## src/rtl/rename_arbiter_pkg.sv

```systemverilog
// Shared constants and types for the rename port arbiter.
package rename_arbiter_pkg;

    localparam int ROB_W  = 4;
    localparam int REG_W  = 5;
    localparam int KIND_W = 3;

    // Bit positions inside each requester's req_kind field
    localparam int KIND_SIMPLE = 2;
    localparam int KIND_BR_ST  = 1;
    localparam int KIND_RS2    = 0;

    typedef enum logic {
        IDLE = 1'b0,
        WAIT = 1'b1
    } state_t;

endpackage

```

## src/rtl/rename_arbiter_if.sv

```systemverilog
// Dispatch-side bundle: per-requester rename requests and the shared ack/result bus.
interface rename_arbiter_if #(
    parameter int NUM_REQ = 3,
    parameter int ROB_W   = 4,
    parameter int REG_W   = 5
);
    import rename_arbiter_pkg::*;

    logic [NUM_REQ-1:0]        req_valid;
    logic [NUM_REQ*ROB_W-1:0]  req_rob_id;
    logic [NUM_REQ*REG_W-1:0]  req_rd;
    logic [NUM_REQ*REG_W-1:0]  req_rs1;
    logic [NUM_REQ*REG_W-1:0]  req_rs2;
    logic [NUM_REQ*KIND_W-1:0] req_kind;

    logic [NUM_REQ-1:0]        req_ack;
    logic                      ack_op1_busy;
    logic                      ack_op2_busy;
    logic [ROB_W-1:0]          ack_op1_rename;
    logic [ROB_W-1:0]          ack_op2_rename;
    logic [31:0]               ack_op1_data;
    logic [31:0]               ack_op2_data;

    // Requesters (dispatch stage)
    modport master (
        output req_valid, req_rob_id, req_rd, req_rs1, req_rs2, req_kind,
        input  req_ack, ack_op1_busy, ack_op2_busy, ack_op1_rename, ack_op2_rename,
               ack_op1_data, ack_op2_data
    );

    // Arbiter
    modport slave (
        input  req_valid, req_rob_id, req_rd, req_rs1, req_rs2, req_kind,
        output req_ack, ack_op1_busy, ack_op2_busy, ack_op1_rename, ack_op2_rename,
               ack_op1_data, ack_op2_data
    );

endinterface

```

## src/rtl/rename_arbiter_rr_picker.sv

```systemverilog
// Combinational round-robin pick: first eligible requester at or after ptr, wrapping.
module rename_arbiter_rr_picker #(
    parameter int NUM_REQ = 3,
    parameter int IDX_W   = 2
) (
    input  logic [NUM_REQ-1:0] valid,
    input  logic [NUM_REQ-1:0] exclude,
    input  logic [IDX_W-1:0]   ptr,
    output logic [IDX_W-1:0]   grant_idx,
    output logic               any
);

    logic [IDX_W:0]   sum;
    logic [IDX_W-1:0] idx;

    // Scan NUM_REQ positions starting at ptr; keep the first eligible one
    always_comb begin
        grant_idx = '0;
        any       = 1'b0;
        sum       = '0;
        idx       = '0;
        for (int unsigned i = 0; i < NUM_REQ; i++) begin
            sum = {1'b0, ptr} + (IDX_W+1)'(i);
            if (sum >= (IDX_W+1)'(NUM_REQ)) begin
                sum = sum - (IDX_W+1)'(NUM_REQ);
            end
            idx = sum[IDX_W-1:0];
            if (!any && valid[idx] && !exclude[idx]) begin
                any       = 1'b1;
                grant_idx = idx;
            end
        end
    end

endmodule

```

## src/rtl/rename_arbiter.sv

```systemverilog
// Shares the register file's rename/operand-lookup port among dispatch requesters.
module rename_arbiter #(
    parameter int NUM_REQ = 3,
    parameter int ROB_W   = rename_arbiter_pkg::ROB_W,
    parameter int REG_W   = rename_arbiter_pkg::REG_W
) (
    input  logic               clk,
    input  logic               rst,
    input  logic               rdy,
    input  logic               flush,
    rename_arbiter_if.slave    disp,
    output logic               rename_need,
    output logic               rename_need_ins_is_simple,
    output logic               rename_need_ins_is_branch_or_store,
    output logic [ROB_W-1:0]   rename_need_id,
    output logic [ROB_W-1:0]   new_ins_rd_rename,
    output logic [REG_W-1:0]   new_ins_rd,
    output logic [REG_W-1:0]   operand_1_reg,
    output logic [REG_W-1:0]   operand_2_reg,
    output logic               operand_1_flag,
    output logic               operand_2_flag,
    input  logic               rename_finish,
    input  logic               simple_ins_commit,
    input  logic [ROB_W-1:0]   rename_finish_id,
    input  logic [ROB_W-1:0]   simple_ins_rename,
    input  logic               operand_1_busy,
    input  logic               operand_2_busy,
    input  logic [ROB_W-1:0]   operand_1_rename,
    input  logic [ROB_W-1:0]   operand_2_rename,
    input  logic [31:0]        operand_1_data_from_reg,
    input  logic [31:0]        operand_2_data_from_reg
);
    import rename_arbiter_pkg::*;

    localparam int IDX_W = (NUM_REQ > 1) ? $clog2(NUM_REQ) : 1;

    state_t             state, state_nxt;
    logic [IDX_W-1:0]   rr_ptr;
    logic [IDX_W-1:0]   grant_idx;
    logic [IDX_W-1:0]   pick_idx;
    logic               pick_any;
    logic               do_grant, do_ack, done;
    logic [NUM_REQ-1:0] ack_vec;
    logic [ROB_W-1:0]   pick_id;
    logic [REG_W-1:0]   pick_rd, pick_rs1, pick_rs2;
    logic [KIND_W-1:0]  pick_kind;

    // The requester acked this cycle may still show req_valid; mask it out
    rename_arbiter_rr_picker #(
        .NUM_REQ (NUM_REQ),
        .IDX_W   (IDX_W)
    ) u_picker (
        .valid     (disp.req_valid),
        .exclude   (disp.req_ack),
        .ptr       (rr_ptr),
        .grant_idx (pick_idx),
        .any       (pick_any)
    );

    // Select the picked requester's payload and build the one-hot ack vector
    always_comb begin
        pick_id   = '0;
        pick_rd   = '0;
        pick_rs1  = '0;
        pick_rs2  = '0;
        pick_kind = '0;
        ack_vec   = '0;
        for (int unsigned i = 0; i < NUM_REQ; i++) begin
            if (pick_idx == IDX_W'(i)) begin
                pick_id   = disp.req_rob_id[i*ROB_W +: ROB_W];
                pick_rd   = disp.req_rd[i*REG_W +: REG_W];
                pick_rs1  = disp.req_rs1[i*REG_W +: REG_W];
                pick_rs2  = disp.req_rs2[i*REG_W +: REG_W];
                pick_kind = disp.req_kind[i*KIND_W +: KIND_W];
            end
            ack_vec[i] = (grant_idx == IDX_W'(i));
        end
    end

    // Simple instructions complete via the commit path, all others via rename_finish
    assign done = rename_need_ins_is_simple
                ? (simple_ins_commit && (simple_ins_rename == rename_need_id))
                : (rename_finish && (rename_finish_id == rename_need_id));

    // State register
    always_ff @(posedge clk or negedge rst) begin
        if (!rst) begin
            state <= IDLE;
        end else if (rdy) begin
            state <= state_nxt;
        end
    end

    // Next-state and grant/ack decisions; flush overrides both
    always_comb begin
        state_nxt = state;
        do_grant  = 1'b0;
        do_ack    = 1'b0;
        case (state)
            IDLE: begin
                if (pick_any && !flush) begin
                    state_nxt = WAIT;
                    do_grant  = 1'b1;
                end
            end
            WAIT: begin
                if (flush) begin
                    state_nxt = IDLE;
                end else if (done) begin
                    state_nxt = IDLE;
                    do_ack    = 1'b1;
                end
            end
            default: state_nxt = IDLE;
        endcase
    end

    // Register-file request fields, ack pulse, forwarded results and rr pointer
    always_ff @(posedge clk or negedge rst) begin
        if (!rst) begin
            rename_need                        <= 1'b0;
            rename_need_ins_is_simple          <= 1'b0;
            rename_need_ins_is_branch_or_store <= 1'b0;
            rename_need_id                     <= '0;
            new_ins_rd_rename                  <= '0;
            new_ins_rd                         <= '0;
            operand_1_reg                      <= '0;
            operand_2_reg                      <= '0;
            operand_1_flag                     <= 1'b0;
            operand_2_flag                     <= 1'b0;
            grant_idx                          <= '0;
            rr_ptr                             <= '0;
            disp.req_ack                       <= '0;
            disp.ack_op1_busy                  <= 1'b0;
            disp.ack_op2_busy                  <= 1'b0;
            disp.ack_op1_rename                <= '0;
            disp.ack_op2_rename                <= '0;
            disp.ack_op1_data                  <= '0;
            disp.ack_op2_data                  <= '0;
        end else if (rdy) begin
            rename_need  <= do_grant;
            disp.req_ack <= do_ack ? ack_vec : '0;
            if (do_grant) begin
                grant_idx                          <= pick_idx;
                rename_need_ins_is_simple          <= pick_kind[KIND_SIMPLE];
                rename_need_ins_is_branch_or_store <= pick_kind[KIND_BR_ST];
                rename_need_id                     <= pick_id;
                new_ins_rd_rename                  <= pick_id;
                new_ins_rd                         <= pick_rd;
                operand_1_reg                      <= pick_rs1;
                operand_2_reg                      <= pick_rs2;
                operand_1_flag                     <= !pick_kind[KIND_SIMPLE];
                operand_2_flag                     <= pick_kind[KIND_RS2] && !pick_kind[KIND_SIMPLE];
            end
            if (do_ack) begin
                disp.ack_op1_busy   <= operand_1_busy;
                disp.ack_op2_busy   <= operand_2_busy;
                disp.ack_op1_rename <= operand_1_rename;
                disp.ack_op2_rename <= operand_2_rename;
                disp.ack_op1_data   <= operand_1_data_from_reg;
                disp.ack_op2_data   <= operand_2_data_from_reg;
                rr_ptr <= (grant_idx == IDX_W'(NUM_REQ-1)) ? '0 : grant_idx + 1'b1;
            end
        end
    end

endmodule

```

## src/flat_wrapper.sv

```systemverilog
// flat-port wrapper written by rule: the top's interface ports become plain ports
module rename_arbiter_flat import rename_arbiter_pkg::*;
#(
    parameter int NUM_REQ = 3,
    parameter int ROB_W   = rename_arbiter_pkg::ROB_W,
    parameter int REG_W   = rename_arbiter_pkg::REG_W
)
  (clk, rst, rdy, flush, rename_need, rename_need_ins_is_simple, rename_need_ins_is_branch_or_store, rename_need_id, new_ins_rd_rename, new_ins_rd, operand_1_reg, operand_2_reg, operand_1_flag, operand_2_flag, rename_finish, simple_ins_commit, rename_finish_id, simple_ins_rename, operand_1_busy, operand_2_busy, operand_1_rename, operand_2_rename, operand_1_data_from_reg, operand_2_data_from_reg, disp_req_valid, disp_req_rob_id, disp_req_rd, disp_req_rs1, disp_req_rs2, disp_req_kind, disp_req_ack, disp_ack_op1_busy, disp_ack_op2_busy, disp_ack_op1_rename, disp_ack_op2_rename, disp_ack_op1_data, disp_ack_op2_data);
  rename_arbiter_if #(.NUM_REQ(NUM_REQ), .ROB_W(ROB_W), .REG_W(REG_W)) disp_i ();
  input  logic clk;
  input  logic rst;
  input  logic rdy;
  input  logic flush;
  output logic rename_need;
  output logic rename_need_ins_is_simple;
  output logic rename_need_ins_is_branch_or_store;
  output logic [ROB_W-1:0] rename_need_id;
  output logic [ROB_W-1:0] new_ins_rd_rename;
  output logic [REG_W-1:0] new_ins_rd;
  output logic [REG_W-1:0] operand_1_reg;
  output logic [REG_W-1:0] operand_2_reg;
  output logic operand_1_flag;
  output logic operand_2_flag;
  input  logic rename_finish;
  input  logic simple_ins_commit;
  input  logic [ROB_W-1:0] rename_finish_id;
  input  logic [ROB_W-1:0] simple_ins_rename;
  input  logic operand_1_busy;
  input  logic operand_2_busy;
  input  logic [ROB_W-1:0] operand_1_rename;
  input  logic [ROB_W-1:0] operand_2_rename;
  input  logic [31:0] operand_1_data_from_reg;
  input  logic [31:0] operand_2_data_from_reg;
  input wire logic [$bits(disp_i.req_valid)-1:0] disp_req_valid;
  input wire logic [$bits(disp_i.req_rob_id)-1:0] disp_req_rob_id;
  input wire logic [$bits(disp_i.req_rd)-1:0] disp_req_rd;
  input wire logic [$bits(disp_i.req_rs1)-1:0] disp_req_rs1;
  input wire logic [$bits(disp_i.req_rs2)-1:0] disp_req_rs2;
  input wire logic [$bits(disp_i.req_kind)-1:0] disp_req_kind;
  output wire logic [$bits(disp_i.req_ack)-1:0] disp_req_ack;
  output wire logic [$bits(disp_i.ack_op1_busy)-1:0] disp_ack_op1_busy;
  output wire logic [$bits(disp_i.ack_op2_busy)-1:0] disp_ack_op2_busy;
  output wire logic [$bits(disp_i.ack_op1_rename)-1:0] disp_ack_op1_rename;
  output wire logic [$bits(disp_i.ack_op2_rename)-1:0] disp_ack_op2_rename;
  output wire logic [$bits(disp_i.ack_op1_data)-1:0] disp_ack_op1_data;
  output wire logic [$bits(disp_i.ack_op2_data)-1:0] disp_ack_op2_data;
  assign disp_i.req_valid = disp_req_valid;
  assign disp_i.req_rob_id = disp_req_rob_id;
  assign disp_i.req_rd = disp_req_rd;
  assign disp_i.req_rs1 = disp_req_rs1;
  assign disp_i.req_rs2 = disp_req_rs2;
  assign disp_i.req_kind = disp_req_kind;
  assign disp_req_ack = disp_i.req_ack;
  assign disp_ack_op1_busy = disp_i.ack_op1_busy;
  assign disp_ack_op2_busy = disp_i.ack_op2_busy;
  assign disp_ack_op1_rename = disp_i.ack_op1_rename;
  assign disp_ack_op2_rename = disp_i.ack_op2_rename;
  assign disp_ack_op1_data = disp_i.ack_op1_data;
  assign disp_ack_op2_data = disp_i.ack_op2_data;
  rename_arbiter #(.NUM_REQ(NUM_REQ), .ROB_W(ROB_W), .REG_W(REG_W)) u_core (.clk(clk), .rst(rst), .rdy(rdy), .flush(flush), .disp(disp_i), .rename_need(rename_need), .rename_need_ins_is_simple(rename_need_ins_is_simple), .rename_need_ins_is_branch_or_store(rename_need_ins_is_branch_or_store), .rename_need_id(rename_need_id), .new_ins_rd_rename(new_ins_rd_rename), .new_ins_rd(new_ins_rd), .operand_1_reg(operand_1_reg), .operand_2_reg(operand_2_reg), .operand_1_flag(operand_1_flag), .operand_2_flag(operand_2_flag), .rename_finish(rename_finish), .simple_ins_commit(simple_ins_commit), .rename_finish_id(rename_finish_id), .simple_ins_rename(simple_ins_rename), .operand_1_busy(operand_1_busy), .operand_2_busy(operand_2_busy), .operand_1_rename(operand_1_rename), .operand_2_rename(operand_2_rename), .operand_1_data_from_reg(operand_1_data_from_reg), .operand_2_data_from_reg(operand_2_data_from_reg));
endmodule
```

## config.mk

```make
export PLATFORM = asap7
export DESIGN_NAME = rename_arbiter_flat
export DESIGN_NICKNAME = d
export VERILOG_FILES = /design/src/rtl/rename_arbiter_pkg.sv /design/src/rtl/rename_arbiter_if.sv /design/src/rtl/rename_arbiter_rr_picker.sv /design/src/rtl/rename_arbiter.sv /design/src/flat_wrapper.sv
export SDC_FILE = /design/constraint.sdc
export NUM_CORES = 1
export LEC_CHECK = 0
export CAP_MARGIN = 5
export CORE_ASPECT_RATIO = 1.1
export CORE_UTILIZATION = 43
export CORNER = WC
export DETAILED_ROUTE_END_ITERATION = 8
export DONT_BUFFER_PORTS = 1
export GPL_TIMING_DRIVEN = 0
export SYNTH_ARGS = -nofsm -noshare
export SYNTH_HDL_FRONTEND = slang
export SYNTH_SLANG_ARGS = --single-unit
```

## constraint.sdc

```tcl
# times in ps, capacitances in fF
create_clock -name clk -period 820 [get_ports clk]
set_clock_uncertainty 15 [all_clocks]
set_input_delay 123 -clock clk [delete_from_list [all_inputs] [get_ports clk]]
set_output_delay 123 -clock clk [all_outputs]
set_load 0.5 [all_outputs]
```

# Word-level counts from Yosys, hierarchy flattened

Cells that the tools add are included.

Register bits: 106
Bits of input ports: 157
Output and inout bits: 105

Add/sub/neg operators: 6
Magnitude comparators: 6
Eq/ne operators: 6
Muxes and demuxes: 47
Bitwise gates (word level): 1
Reductions and logical operators: 20

Operator list:

| operator            | count |
|---|---|
| $mux 5              | 9 |
| $mux 1              | 17 |
| $mux 2              | 7 |
| $bmux 1 s2          | 6 |
| $mux 3              | 4 |
| $mux 4              | 3 |
| $logic_and 1x1->1   | 9 |
| $lt 2x3->1 const B  | 3 |
| $eq 4x4->1          | 2 |
| $logic_not 1->1     | 7 |
| $ge 3x2->1 const B  | 2 |
| $sub 2x2->2 const B | 3 |
| $eq 2x1->1 const B  | 2 |
| $eq 2x2->1 const B  | 2 |
| $logic_not 2->1     | 2 |
| $reduce_and 2->1    | 2 |
| $add 2x1->3 const B | 1 |
| $add 2x2->3 const B | 1 |
| $add 2x1->2 const B | 1 |
| $ge 2x2->1 const B  | 1 |
| $pmux 1 s2          | 1 |
| $not 1->1           | 1 |

# Depth between registers and ports, before layout

Gate-level depths: netlist (run 1).

Depth in word-level cells: 21
Mapped depth: 9

# Hierarchy

From an unflattened synthesis (run 1), not the netlist that was laid out.

Cells, all modules: 549
Area, all modules: 77.566 µm²

By module, submodules not included:

| module                   | instances | cells an instance | area an instance (µm²) | sequential area each (µm²) |
|---|---|---|---|---|
| rename_arbiter           | 1         | 528               | 75.656                 | 40.182 |
| rename_arbiter_rr_picker | 1         | 21                | 1.910                  | 0.000 |

# Worst setup path after synthesis (run 1)

No wires, ideal clock.

Kind: input to register
Start point: input rename_finish_id[1]
End point: register, netlist name u_core.disp.req_ack[0]
Library setup time: 33.3 ps
Arrival: 439.1 ps
Setup slack: 332.6 ps
Stages on the path: 8
Path through: XOR2x2 > AND5x1 > AO21x1 > AND4x1 > BUFx6f > BUFx12f > AO32x1 > BUFx2

Cells in the longest elaborated chain, start to end: 7

RTL lines:

| what               | RTL line              | text |
|---|---|---|
| start: declaration | flat_wrapper.sv:26    | `input logic [ROB_W-1:0] rename_finish_id;` |
| $eq 4x4->1         | rename_arbiter.sv:83  | `: (rename_finish && (rename_finish_id == rename_need_id));` |
| $logic_and 1x1->1  | rename_arbiter.sv:83  |  |
| $mux 1             | rename_arbiter.sv:82  | `? (simple_ins_commit && (simple_ins_rename == rename_need_id))` |
| $mux 1             | rename_arbiter.sv:109 | `end else if (done) begin` |
| $mux 1             | rename_arbiter.sv:107 | `if (flush) begin` |
| $mux 1             | rename_arbiter.sv:99  | `case (state)` |
| $mux 3             | rename_arbiter.sv:142 | `disp.req_ack <= do_ack ? ack_vec : '0;` |

No other way between the ends.
A chain may end at the register's enable or synchronous reset.

==> impl_metrics.py, run 1 <==
metrics = {
    "job": {
        "max-cap-violations": 0,
    },
    "sta": {
        "finalMaxSlewViolations": 0,
        "max_freq_mhz": 1906,
        "finalSetupViolCount": 0,
        "finalWorstSetupSlack_ps": 295.3,
        "hold_viol_final": 0,
        "period_share": 0.6399,
        "fin_crit_ps": 524.7,
        "fin_tns_setup_ps": 0,
        "timing.hold.ws_ps": 9.064,
        "tightest_slew_ps": 179.2,
        "rsz0062_at_grt": "no",
        "slew_headroom": 0.4399,
    },
    "cts": {
        "insertion_delay_ps": 96,
        "cts_buffers": 9,
        "postCtsHoldBufs": 1,
        "cts_setup_buffers": 0,
        "cts_tree": "done",
        "clock_sinks": 106,
        "cts_max_path_buffers": 2,
        "htree_levels": 3,
        "clkTransAtPathRegs_ps": 46,
        "ctsRootBufferMaster": "BUFx4",
    },
    "placement": {
        "dp_slack_ps": 300.1,
        "dpl-instance-area_um2": 87.57,
        "place_hpwl_um": 1409,
        "numPortBuffers": 0,
        "gp_congestion": 0.5870,
    },
    "critical_path": {
        "r2r-end": "u_core.disp.ack_op1_data[13]",
        "rrSetupSlack_ps": 295,
        "endpoint_kind": "flop",
        "arrival_ps": 578,
        "cp-start-kind": "flop",
        "worstSetupPathType": "flop to flop",
        "r2r-start": "u_core.new_ins_rd_rename[3]",
        "r2r_cells": 8,
        "worst-endpoint-required_ps": 873,
        "crit_fanout": 10,
    },
    "hold_path": {
        "hp-start": "operand_2_data_from_reg[5]",
        "hold_depth": 1,
        "whs_endpoint": "u_core.disp.ack_op2_data[5]",
        "hold_class": "primary input to flop",
    },
    "route": {
        "ant_nets": 0,
        "vias_per_cell": 6.489,
        "route.vias.total": 5133,
        "drtIter0Drc": 136,
        "drc_errors": 0,
        "first_pass_iters": 4,
        "wl_um": 1772,
        "detail_route.wl_per_cell_um": 2.240,
    },
    "floorplan": {
        "fp.dieH_um": 16.30,
        "die_area_um2": 244.5,
        "ios": 262,
        "core_um2": 182.0,
        "placementRows": 52,
        "initial_core_util": 0.4393,
        "die_w_um": 15,
    },
    "yosys": {
        "synth.top_cells.by_area": "DFFASRHQNx1 50%, NOR2x1 8.5%, AO21x2 7.9%, INVx1 6.9%, OAI22x1 3.6%",
        "yosys.area.top_type": "DFFASRHQNx1",
        "ys_seq_area_frac": 0.5026,
        "ys_seq_elements": 106,
        "syn_area_per_cell_um2": 0.1430,
        "synth.distinct_cells": 32,
        "synth_ff_type": "DFFASRHQNx1",
        "ys_warn_count": 1,
        "synth_top_area_frac": 0.5026,
        "synthArstFlopShare": 1.000,
        "syn-cell-area_um2": 79.94,
        "syn_inst": 559,
    },
    "global_route": {
        "grt_max_degree": 107,
        "grt.overflow.total": 0,
        "grt_pass1_vias": 5049,
        "grtUsageTotal": 0.08712,
        "grt_pass1_wl_um": 2696,
    },
    "finish": {
        "mostFrequentLayoutCell": "INVx1",
        "drive_above_1_share": 0.2373,
        "nets": 840,
        "area_growth_pct": 13.06,
        "mostFrequentLayoutCells": "127 x INVx1, 106 x DFFASRHQNx1, 106 x TIEHIx1, 78 x NOR2x1, 62 x AO21x2",
        "design_area_um2": 90.38,
        "antenna_cells": 0,
        "reg_top3": "u_core.disp.ack_op1_data: 32 flops, u_core.disp.ack_op2_data: 32 flops",
    },
    "power": {
        "power.total_w": 0.0004460,
        "power_density_nw_per_um2": 4935,
        "vdd_ir_drop_max_mv": 1.307,
        "leakage_nw": 853.2,
    },
    "status": {
        "status": "completed",
    },
}
==> metrics by stage <==
stage	std cells	util
2_1_floorplan	664	-
6_report	791	0.4967
3_5_place_dp	768	0.4813
3_3_place_gp	768	0.4813
5_1_grt	791	0.4967
4_1_cts	784	0.4919
==> worst max-delay path, stage by stage, from the launching register on <==
cell	delay (ps)
DFFASRHQNx1	130
XOR2x2	64
AND5x1	52
AO21x1	31
AND4x1	52
BUFx6f	40
BUFx12f	38
BUFx6f	32
AO21x2	33
==> layer usage <==
metal | wire length (µm) | share of wire | global-route usage | vias up
M7 | 0 | 0 | 0 | -
M6 | 0 | 0 | 0 | 0
M5 | 160 | 0.090 | 0.05168 | 0
M4 | 261 | 0.15 | 0.05626 | 134
M3 | 751 | 0.42 | 0.1543 | 391
M2 | 599 | 0.34 | 0.1738 | 2722
M1 | - | - | - | 1886
==> worst max-delay path by stage <==
stage,from,slack [ps],cells after the start,to
floorplan,rename_finish_id[1],333,8,u_core.disp.req_ack[0]
global placement,u_core.new_ins_rd_rename[3],301,8,u_core.disp.ack_op2_data[13]
detailed placement,u_core.new_ins_rd_rename[3],300,8,u_core.disp.ack_op1_rename[3]
CTS,u_core.new_ins_rd_rename[3],292,8,u_core.disp.ack_op1_data[15]
global route,u_core.new_ins_rd_rename[1],280,8,u_core.disp.req_ack[0]
finish,u_core.new_ins_rd_rename[3],295,8,u_core.disp.ack_op1_data[13]
==> synth_stat cells, types with 5 or more instances <==
cell type	count
AO21x1	21
OAI22x1	20
BUFx2	16
AO21x2	62
DFFASRHQNx1	106
XOR2x2	8
OAI21x1	19
AND2x2	6
BUFx6f	18
INVx1	127
AOI21x1	5
OA211x2	21
NOR2x1	78
NAND2x1	24
==> final cells by class <==
type	count	area, µm²
Fill cell	951	91.58
Sequential cell	106	40.18
Multi-Input combinational cell	286	29.79
Inverter	128	5.613
Tie cell	106	4.636
Buffer	38	4.316
Tap cell	104	3.033
Clock buffer	10	1.094
Timing Repair Buffer	8	1.050
Clock inverter	5	0.6707
==> kinds of logic after synthesis <==
family | synth area share
compound gates | 0.2234
xor+xnor | 0.01605
buf+inv | 0.1242
flops | 0.5026
other cells | 0.0005471
simple gates | 0.1331
==> where the power goes <==
group	switching (W)	total [W]	internal, W
Sequential	0.0000360	0.000224	0.000188
Clock	0.0000394	0.0000610	0.0000216
Combinational	0.0000719	0.000161	0.0000881
(Power assumes the default switching activity.)
==> run 2, diff against run 1 <==
Clock period 820 ps to 520 ps, I/O delays scaled along.
==> run 2 against run 1 <==
Against the previous run:
- clock-buffer cell count did not move
- critical path depth did not move
- cell count rose by 29%
- clock power rose by 58%
- die area did not move
- sequential share of layout area fell by 7.4 points
- routed wire length rose by 14%
- design area rose by 20%
- fmax rose by 2.1%
==> impl_metrics.py, run 2 (same netlist as run 1, synthesis figures left out) <==
metrics = {
    "finish": {
        "mostFrequentLayoutCells": "248 x BUFx2, 127 x INVx1, 106 x DFFASRHQNx1, 106 x TIEHIx1, 78 x NOR2x1",
        "area_growth_pct": 35.51,
        "reg_top3": "u_core.disp.ack_op1_data: 32 flops, u_core.disp.ack_op2_data: 32 flops",
        "drive_above_1_share": 0.4315,
        "mostFrequentLayoutCell": "BUFx2",
        "design_area_um2": 108.3,
        "fin_util": 0.5954,
        "antenna_cells": 0,
        "nets": 1073,
    },
    "floorplan": {
        "fp.dieH_um": 16.30,
        "placementRows": 52,
        "initial_core_util": 0.4393,
        "ios": 262,
        "die_area_um2": 244.5,
        "die_w_um": 15,
        "core_um2": 182.0,
    },
    "sta": {
        "slew_headroom": 0.6085,
        "rsz0062_at_grt": "yes",
        "period_share": 0.9880,
        "finalWorstSetupSlack_ps": 6.260,
        "hold_viol_final": 0,
        "max_freq_mhz": 1947,
        "finalSetupViolCount": 0,
        "fin_crit_ps": 513.7,
        "tightest_slew_ps": 125.3,
        "finalMaxSlewViolations": 0,
    },
    "placement": {
        "dpl-instance-area_um2": 87.57,
        "dp_slack_ps": 0.1372,
        "gp_congestion": 0.5870,
        "numPortBuffers": 0,
        "place_hpwl_um": 1409,
    },
    "critical_path": {
        "endpoint_kind": "flop",
        "worstSetupPathType": "flop to flop",
        "r2r-end": "u_core.disp.ack_op2_rename[2]",
        "r2r_cells": 8,
        "r2r-start": "u_core.new_ins_rd_rename[1]",
        "rrSetupSlack_ps": 6,
        "worst-endpoint-required_ps": 574,
        "cp-start-kind": "flop",
        "arrival_ps": 568,
        "crit_fanout": 10,
    },
    "global_route": {
        "grt_pass1_wl_um": 3002,
        "grt_pass1_vias": 5957,
        "grtUsageTotal": 0.09552,
        "grt_max_degree": 107,
        "grt.overflow.total": 0,
    },
    "route": {
        "drtIter0Drc": 161,
        "drc_errors": 0,
        "wl_um": 2021,
        "route.vias.total": 6326,
        "detail_route.wl_per_cell_um": 1.974,
        "first_pass_iters": 4,
        "vias_per_cell": 6.178,
        "ant_nets": 0,
    },
    "cts": {
        "htree_levels": 3,
        "cts_buffers": 9,
        "insertion_delay_ps": 96,
        "clock_sinks": 106,
        "cts_tree": "done",
        "clkTransAtPathRegs_ps": 49,
        "ctsRootBufferMaster": "BUFx4",
        "cts_max_path_buffers": 2,
    },
    "power": {
        "leakage_nw": 1134,
        "power_density_nw_per_um2": 6848,
        "vdd_ir_drop_max_mv": 2.067,
        "power.total_w": 0.0007418,
    },
    "hold_path": {
        "hold_class": "primary input to asynchronous set/reset pin",
    },
    "job": {
        "max-cap-violations": 0,
    },
    "status": {
        "status": "completed",
    },
}
-- run 2: cell count changes in the layout (fill, tap and decap cells not counted) --
cell / before / now
BUFx3: 3 / 5
BUFx12f: 1 / 6
AO22x2: 1 / 2
BUFx4f: 0 / 1
AO22x1: 1 / 0
BUFx2: 22 / 248
BUFx6f: 18 / 17
-- run 2: routing by layer --
layer  GRT usage  vias to the layer above  wire [µm]
M5       0.04497                        0        148
M6             0                        0          0
M7             0                        -          0
M2        0.1954                     3308        662
M1             -                     2352          -
M4       0.04648                      147        268
M3        0.1857                      519        942
-- run 2: worst max path at each step --
stage | to | slack, ps | start
2_1_floorplan | u_core.disp.req_ack[0] | 33 | u_core.new_ins_rd_rename[1]
3_5_place_dp | u_core.disp.ack_op1_rename[3] | 0.1 | u_core.new_ins_rd_rename[3]
4_1_cts | u_core.disp.ack_op1_data[15] | 0.8 | u_core.new_ins_rd_rename[1]
5_1_grt | u_core.disp.ack_op2_rename[2] | -7 | u_core.new_ins_rd_rename[1]
3_3_place_gp | u_core.disp.ack_op2_data[13] | 0.9 | u_core.new_ins_rd_rename[3]
6_report | u_core.disp.ack_op2_rename[2] | 6 | u_core.new_ins_rd_rename[1]
-- run 2: per-stage QoR --
stage               TNS, ps  instances  hold WS (ps)
floorplan                 0        664         34.75
global placement          0        768         37.47
detailed placement        0        768         37.85
CTS                       0        945        -11.74
global route         -212.4       1024        0.5770
finish                    0       1024         3.173
-- run 2: power breakdown --
group / total [W] / switching (W) / internal, W
Sequential: 0.000353 / 0.0000559 / 0.000297
Combinational: 0.000292 / 0.000126 / 0.000165
Clock: 0.0000966 / 0.0000625 / 0.0000341
Total: 0.000742 / 0.000245 / 0.000496
-- run 2: final cells by class --
type	count	area [µm²]
Multi-Input combinational cell	286	29.80
Fill cell	867	73.63
Buffer	38	4.972
Tap cell	104	3.033
Clock buffer	10	1.094
Inverter	128	5.613
Timing Repair Buffer	241	18.33
Tie cell	106	4.636
Sequential cell	106	40.18
Clock inverter	5	0.6707
-- run 2: worst max-delay path, cell delays in order (launching register included) --
cell         delay [ps]
DFFASRHQNx1         119
XOR2x2               60
AND5x1               59
AO21x1               31
AND4x1               52
BUFx6f               41
BUFx6f               39
BUFx6f               32
AO21x2               32
-- run 2: what timing repair did --
item / CTS / global route
setup buffers: 4 / 4
gates cloned: 0 / 1
pin swaps: 0 / 1
endpoints found under the hold margin: 203 / 106
hold buffers: 158 / 73
endpoints found under the setup margin: 63 / 88
==> run 3, diff against run 2 <==
Settings changed: SYNTH_HIERARCHICAL set to 1, SYNTH_MINIMUM_KEEP_SIZE set to 0.
==> run 3 against run 2 <==
Against the previous run:
- non-clock buffer count is 127 lower
- area after synthesis is 3.0% lower
- setup slack better by 7.9 ps
- flip-flop and latch count stayed put
- clock power is 2% higher
- via count is 4.8% lower
- die area is 2.6% lower
- synthesized cell count is 1.8% lower
- utilization is 5.2 points lower
- design area is 12% lower
- sequential share of layout area is 5.0 points higher
- fmax is 1.6% higher
- largest power group unchanged
- highest routed layer unchanged
==> impl_metrics.py, run 3 <==
metrics = {
    "power": {
        "vdd_ir_drop_max_mv": 1.606,
        "leakage_nw": 925.1,
        "power_density_nw_per_um2": 6378,
    },
    "placement": {
        "gp_congestion": 0.5911,
        "place_hpwl_um": 1443,
        "dpl-instance-area_um2": 85.13,
        "numPortBuffers": 0,
        "dp_slack_ps": -28.98,
    },
    "yosys": {
        "synth.top_cells.by_area": "DFFASRHQNx1 52%, OA21x2 13%, OR3x1 8.7%, INVx1 6.5%, AO221x1 3.9%",
        "synth_top_area_frac": 0.5180,
        "synthArstFlopShare": 1.000,
        "yosysMostFrequentCell": "INVx1",
        "yosys.area.top_type": "DFFASRHQNx1",
        "syn_area_per_cell_um2": 0.1413,
        "ys_seq_elements": 106,
        "ys_seq_area_frac": 0.5180,
        "ys_warn_count": 34,
        "synth.distinct_cells": 27,
        "syn-cell-area_um2": 77.57,
        "yosys-top-cells-count": "115 x INVx1, 106 x DFFASRHQNx1, 95 x OA21x2, 77 x OR3x1, 33 x BUFx2",
        "syn_inst": 549,
        "synth_ff_type": "DFFASRHQNx1",
    },
    "critical_path": {
        "worstSetupPathType": "flop to flop",
        "cp_common_cell": "INVx1",
        "worst_path_largest_cell_delay_ps": 98,
        "arrival_ps": 558,
        "endpoint_kind": "flop",
        "worst-endpoint-required_ps": 572,
        "crit_fanout": 10,
        "cp-start-kind": "flop",
        "cp_cell_sequence": "INVx1, INVx1, AND3x1, AOI221x1, AO22x2, INVx3, BUFx2, AO21x1, AO221x1, OA21x2",
        "crit_slowest_cell": "DFFASRHQNx1",
    },
    "cts": {
        "cts_tree": "done",
        "cts_buffers": 9,
        "insertion_delay_ps": 98,
        "ctsRootBufferMaster": "BUFx4",
        "htree_levels": 3,
        "clkTransAtPathRegs_ps": 48,
        "clock_sinks": 106,
        "cts_max_path_buffers": 2,
    },
    "finish": {
        "area_growth_pct": 23.03,
        "design_area_um2": 95.43,
        "antenna_cells": 0,
        "mostFrequentLayoutCells": "139 x BUFx2, 113 x INVx1, 106 x DFFASRHQNx1, 106 x TIEHIx1, 95 x OA21x2",
        "nets": 933,
        "drive_above_1_share": 0.3931,
        "mostFrequentLayoutCell": "BUFx2",
        "fin_util": 0.5438,
        "reg_top3": "u_core/disp.ack_op1_data: 32 flops, u_core/disp.ack_op2_data: 32 flops",
    },
    "floorplan": {
        "ios": 262,
        "die_w_um": 14.81,
        "die_area_um2": 238.2,
        "initial_core_util": 0.4420,
        "core_um2": 175.5,
        "placementRows": 51,
        "fp.dieH_um": 16.09,
    },
    "global_route": {
        "grt_pass1_wl_um": 2887,
        "grt_max_degree": 107,
        "grt.overflow.total": 0,
        "grtUsageTotal": 0.09511,
        "grt_pass1_vias": 5808,
    },
    "sta": {
        "finalSetupViolCount": 0,
        "max_freq_mhz": 1977,
        "finalWorstSetupSlack_ps": 14.13,
        "period_share": 0.9728,
        "rsz0062_at_grt": "yes",
        "fin_tns_setup_ps": 0,
        "tightest_slew_ps": 236.8,
        "timing.hold.ws_ps": 1.311,
        "fin_crit_ps": 505.9,
        "hold_viol_final": 0,
        "slew_headroom": 0.2600,
        "finalMaxSlewViolations": 0,
    },
    "route": {
        "drtIter0Drc": 126,
        "vias_per_cell": 6.818,
        "route.vias.total": 6020,
        "wl_m3_um": 871,
        "first_pass_iters": 4,
        "m2_length_um": 615,
        "detail_route.wl_per_cell_um": 2.172,
        "drc_errors": 0,
        "ant_nets": 0,
        "m4_length_um": 262,
        "wl_um": 1918,
    },
    "job": {
        "max-cap-violations": 0,
    },
    "status": {
        "status": "completed",
    },
    "hold_path": {
        "hold_class": "primary input to asynchronous set/reset pin",
    },
}
[run 3: through the flow]
stage	std cells	power, W
detailed placement	756	0.0004943
global placement	756	0.0004913
CTS	876	0.0006060
global route	883	0.0006309
floorplan	654	0.0004617
finish	883	0.0006086
[run 3: area by class of cell]
| type | count | area (µm²) |
|---|---|---|
| multi-input cells | 284 | 29.03 |
| fillers | 938 | 80.06 |
| inverters | 117 | 5.205 |
| repair buffers | 111 | 8.194 |
| plain buffers | 41 | 3.383 |
| flip-flops and latches | 106 | 40.18 |
| clock buffers | 11 | 1.166 |
| tie cells | 106 | 4.636 |
| clock inverters | 5 | 0.6561 |
| well taps | 102 | 2.974 |
[run 3: worst paths after layout]
path | startpoint | endpoint | slack, ps | cells past startpoint
setup / recovery | u_core/disp.req_ack[1] | u_core/new_ins_rd_rename[3] | 14 | 10
max in group asynchronous | rst | u_core/new_ins_rd_rename[2] | 405 | 2
setup reg to reg | u_core/disp.req_ack[1] | u_core/new_ins_rd_rename[3] | 14 | 10
hold / removal | rst | u_core/disp.ack_op2_data[2] | 1 | 2
hold reg to reg | u_core/rr_ptr[0] | u_core/rr_ptr[0] | 67 | 1
min in group clk | rdy | u_core/state | 6 | 2
[run 3: worst max-delay path: cells and delay by family, from the launching register on]
kind,cells,cell delay [ps]
buf+inv,4,133
compound gates,5,185
flops,1,98
simple gates,1,43
[run 3: logic make-up (layout without fill, tap and decap cells)]
logic type / after synthesis / after routing / synth area share
other cells: 1 / 106 / 0.0005639
flops: 106 / 106 / 0.5180
xor+xnor: 7 / 7 / 0.01447
compound gates: 159 / 159 / 0.2212
simple gates: 118 / 118 / 0.1376
buf+inv: 158 / 285 / 0.1081
[run 3: repair_timing]
item	CTS	global route
hold buffers	102	1
endpoints found under the hold margin	206	1
setup endpoints to repair	23	23
setup buffers	2	6
pin swaps	2	3
[run 3: layer usage]
metal / global-route usage / vias up / part of all wire
M3: 0.1826 / 504 / 0.45
M7: 0 / - / 0
M4: 0.04380 / 163 / 0.14
M6: 0 / 0 / 0
M5: 0.05224 / 0 / 0.088
M1: - / 2145 / -
M2: 0.1924 / 3208 / 0.32
[run 3: report_power, final]
part	switching, W	total (W)	internal (W)	leakage, nW
Clock	0.0000632	0.0000986	0.0000354	26.3
Combinational	0.000114	0.000235	0.000120	672
Sequential	0.0000227	0.000275	0.000252	227
Total	0.000200	0.000609	0.000408	925
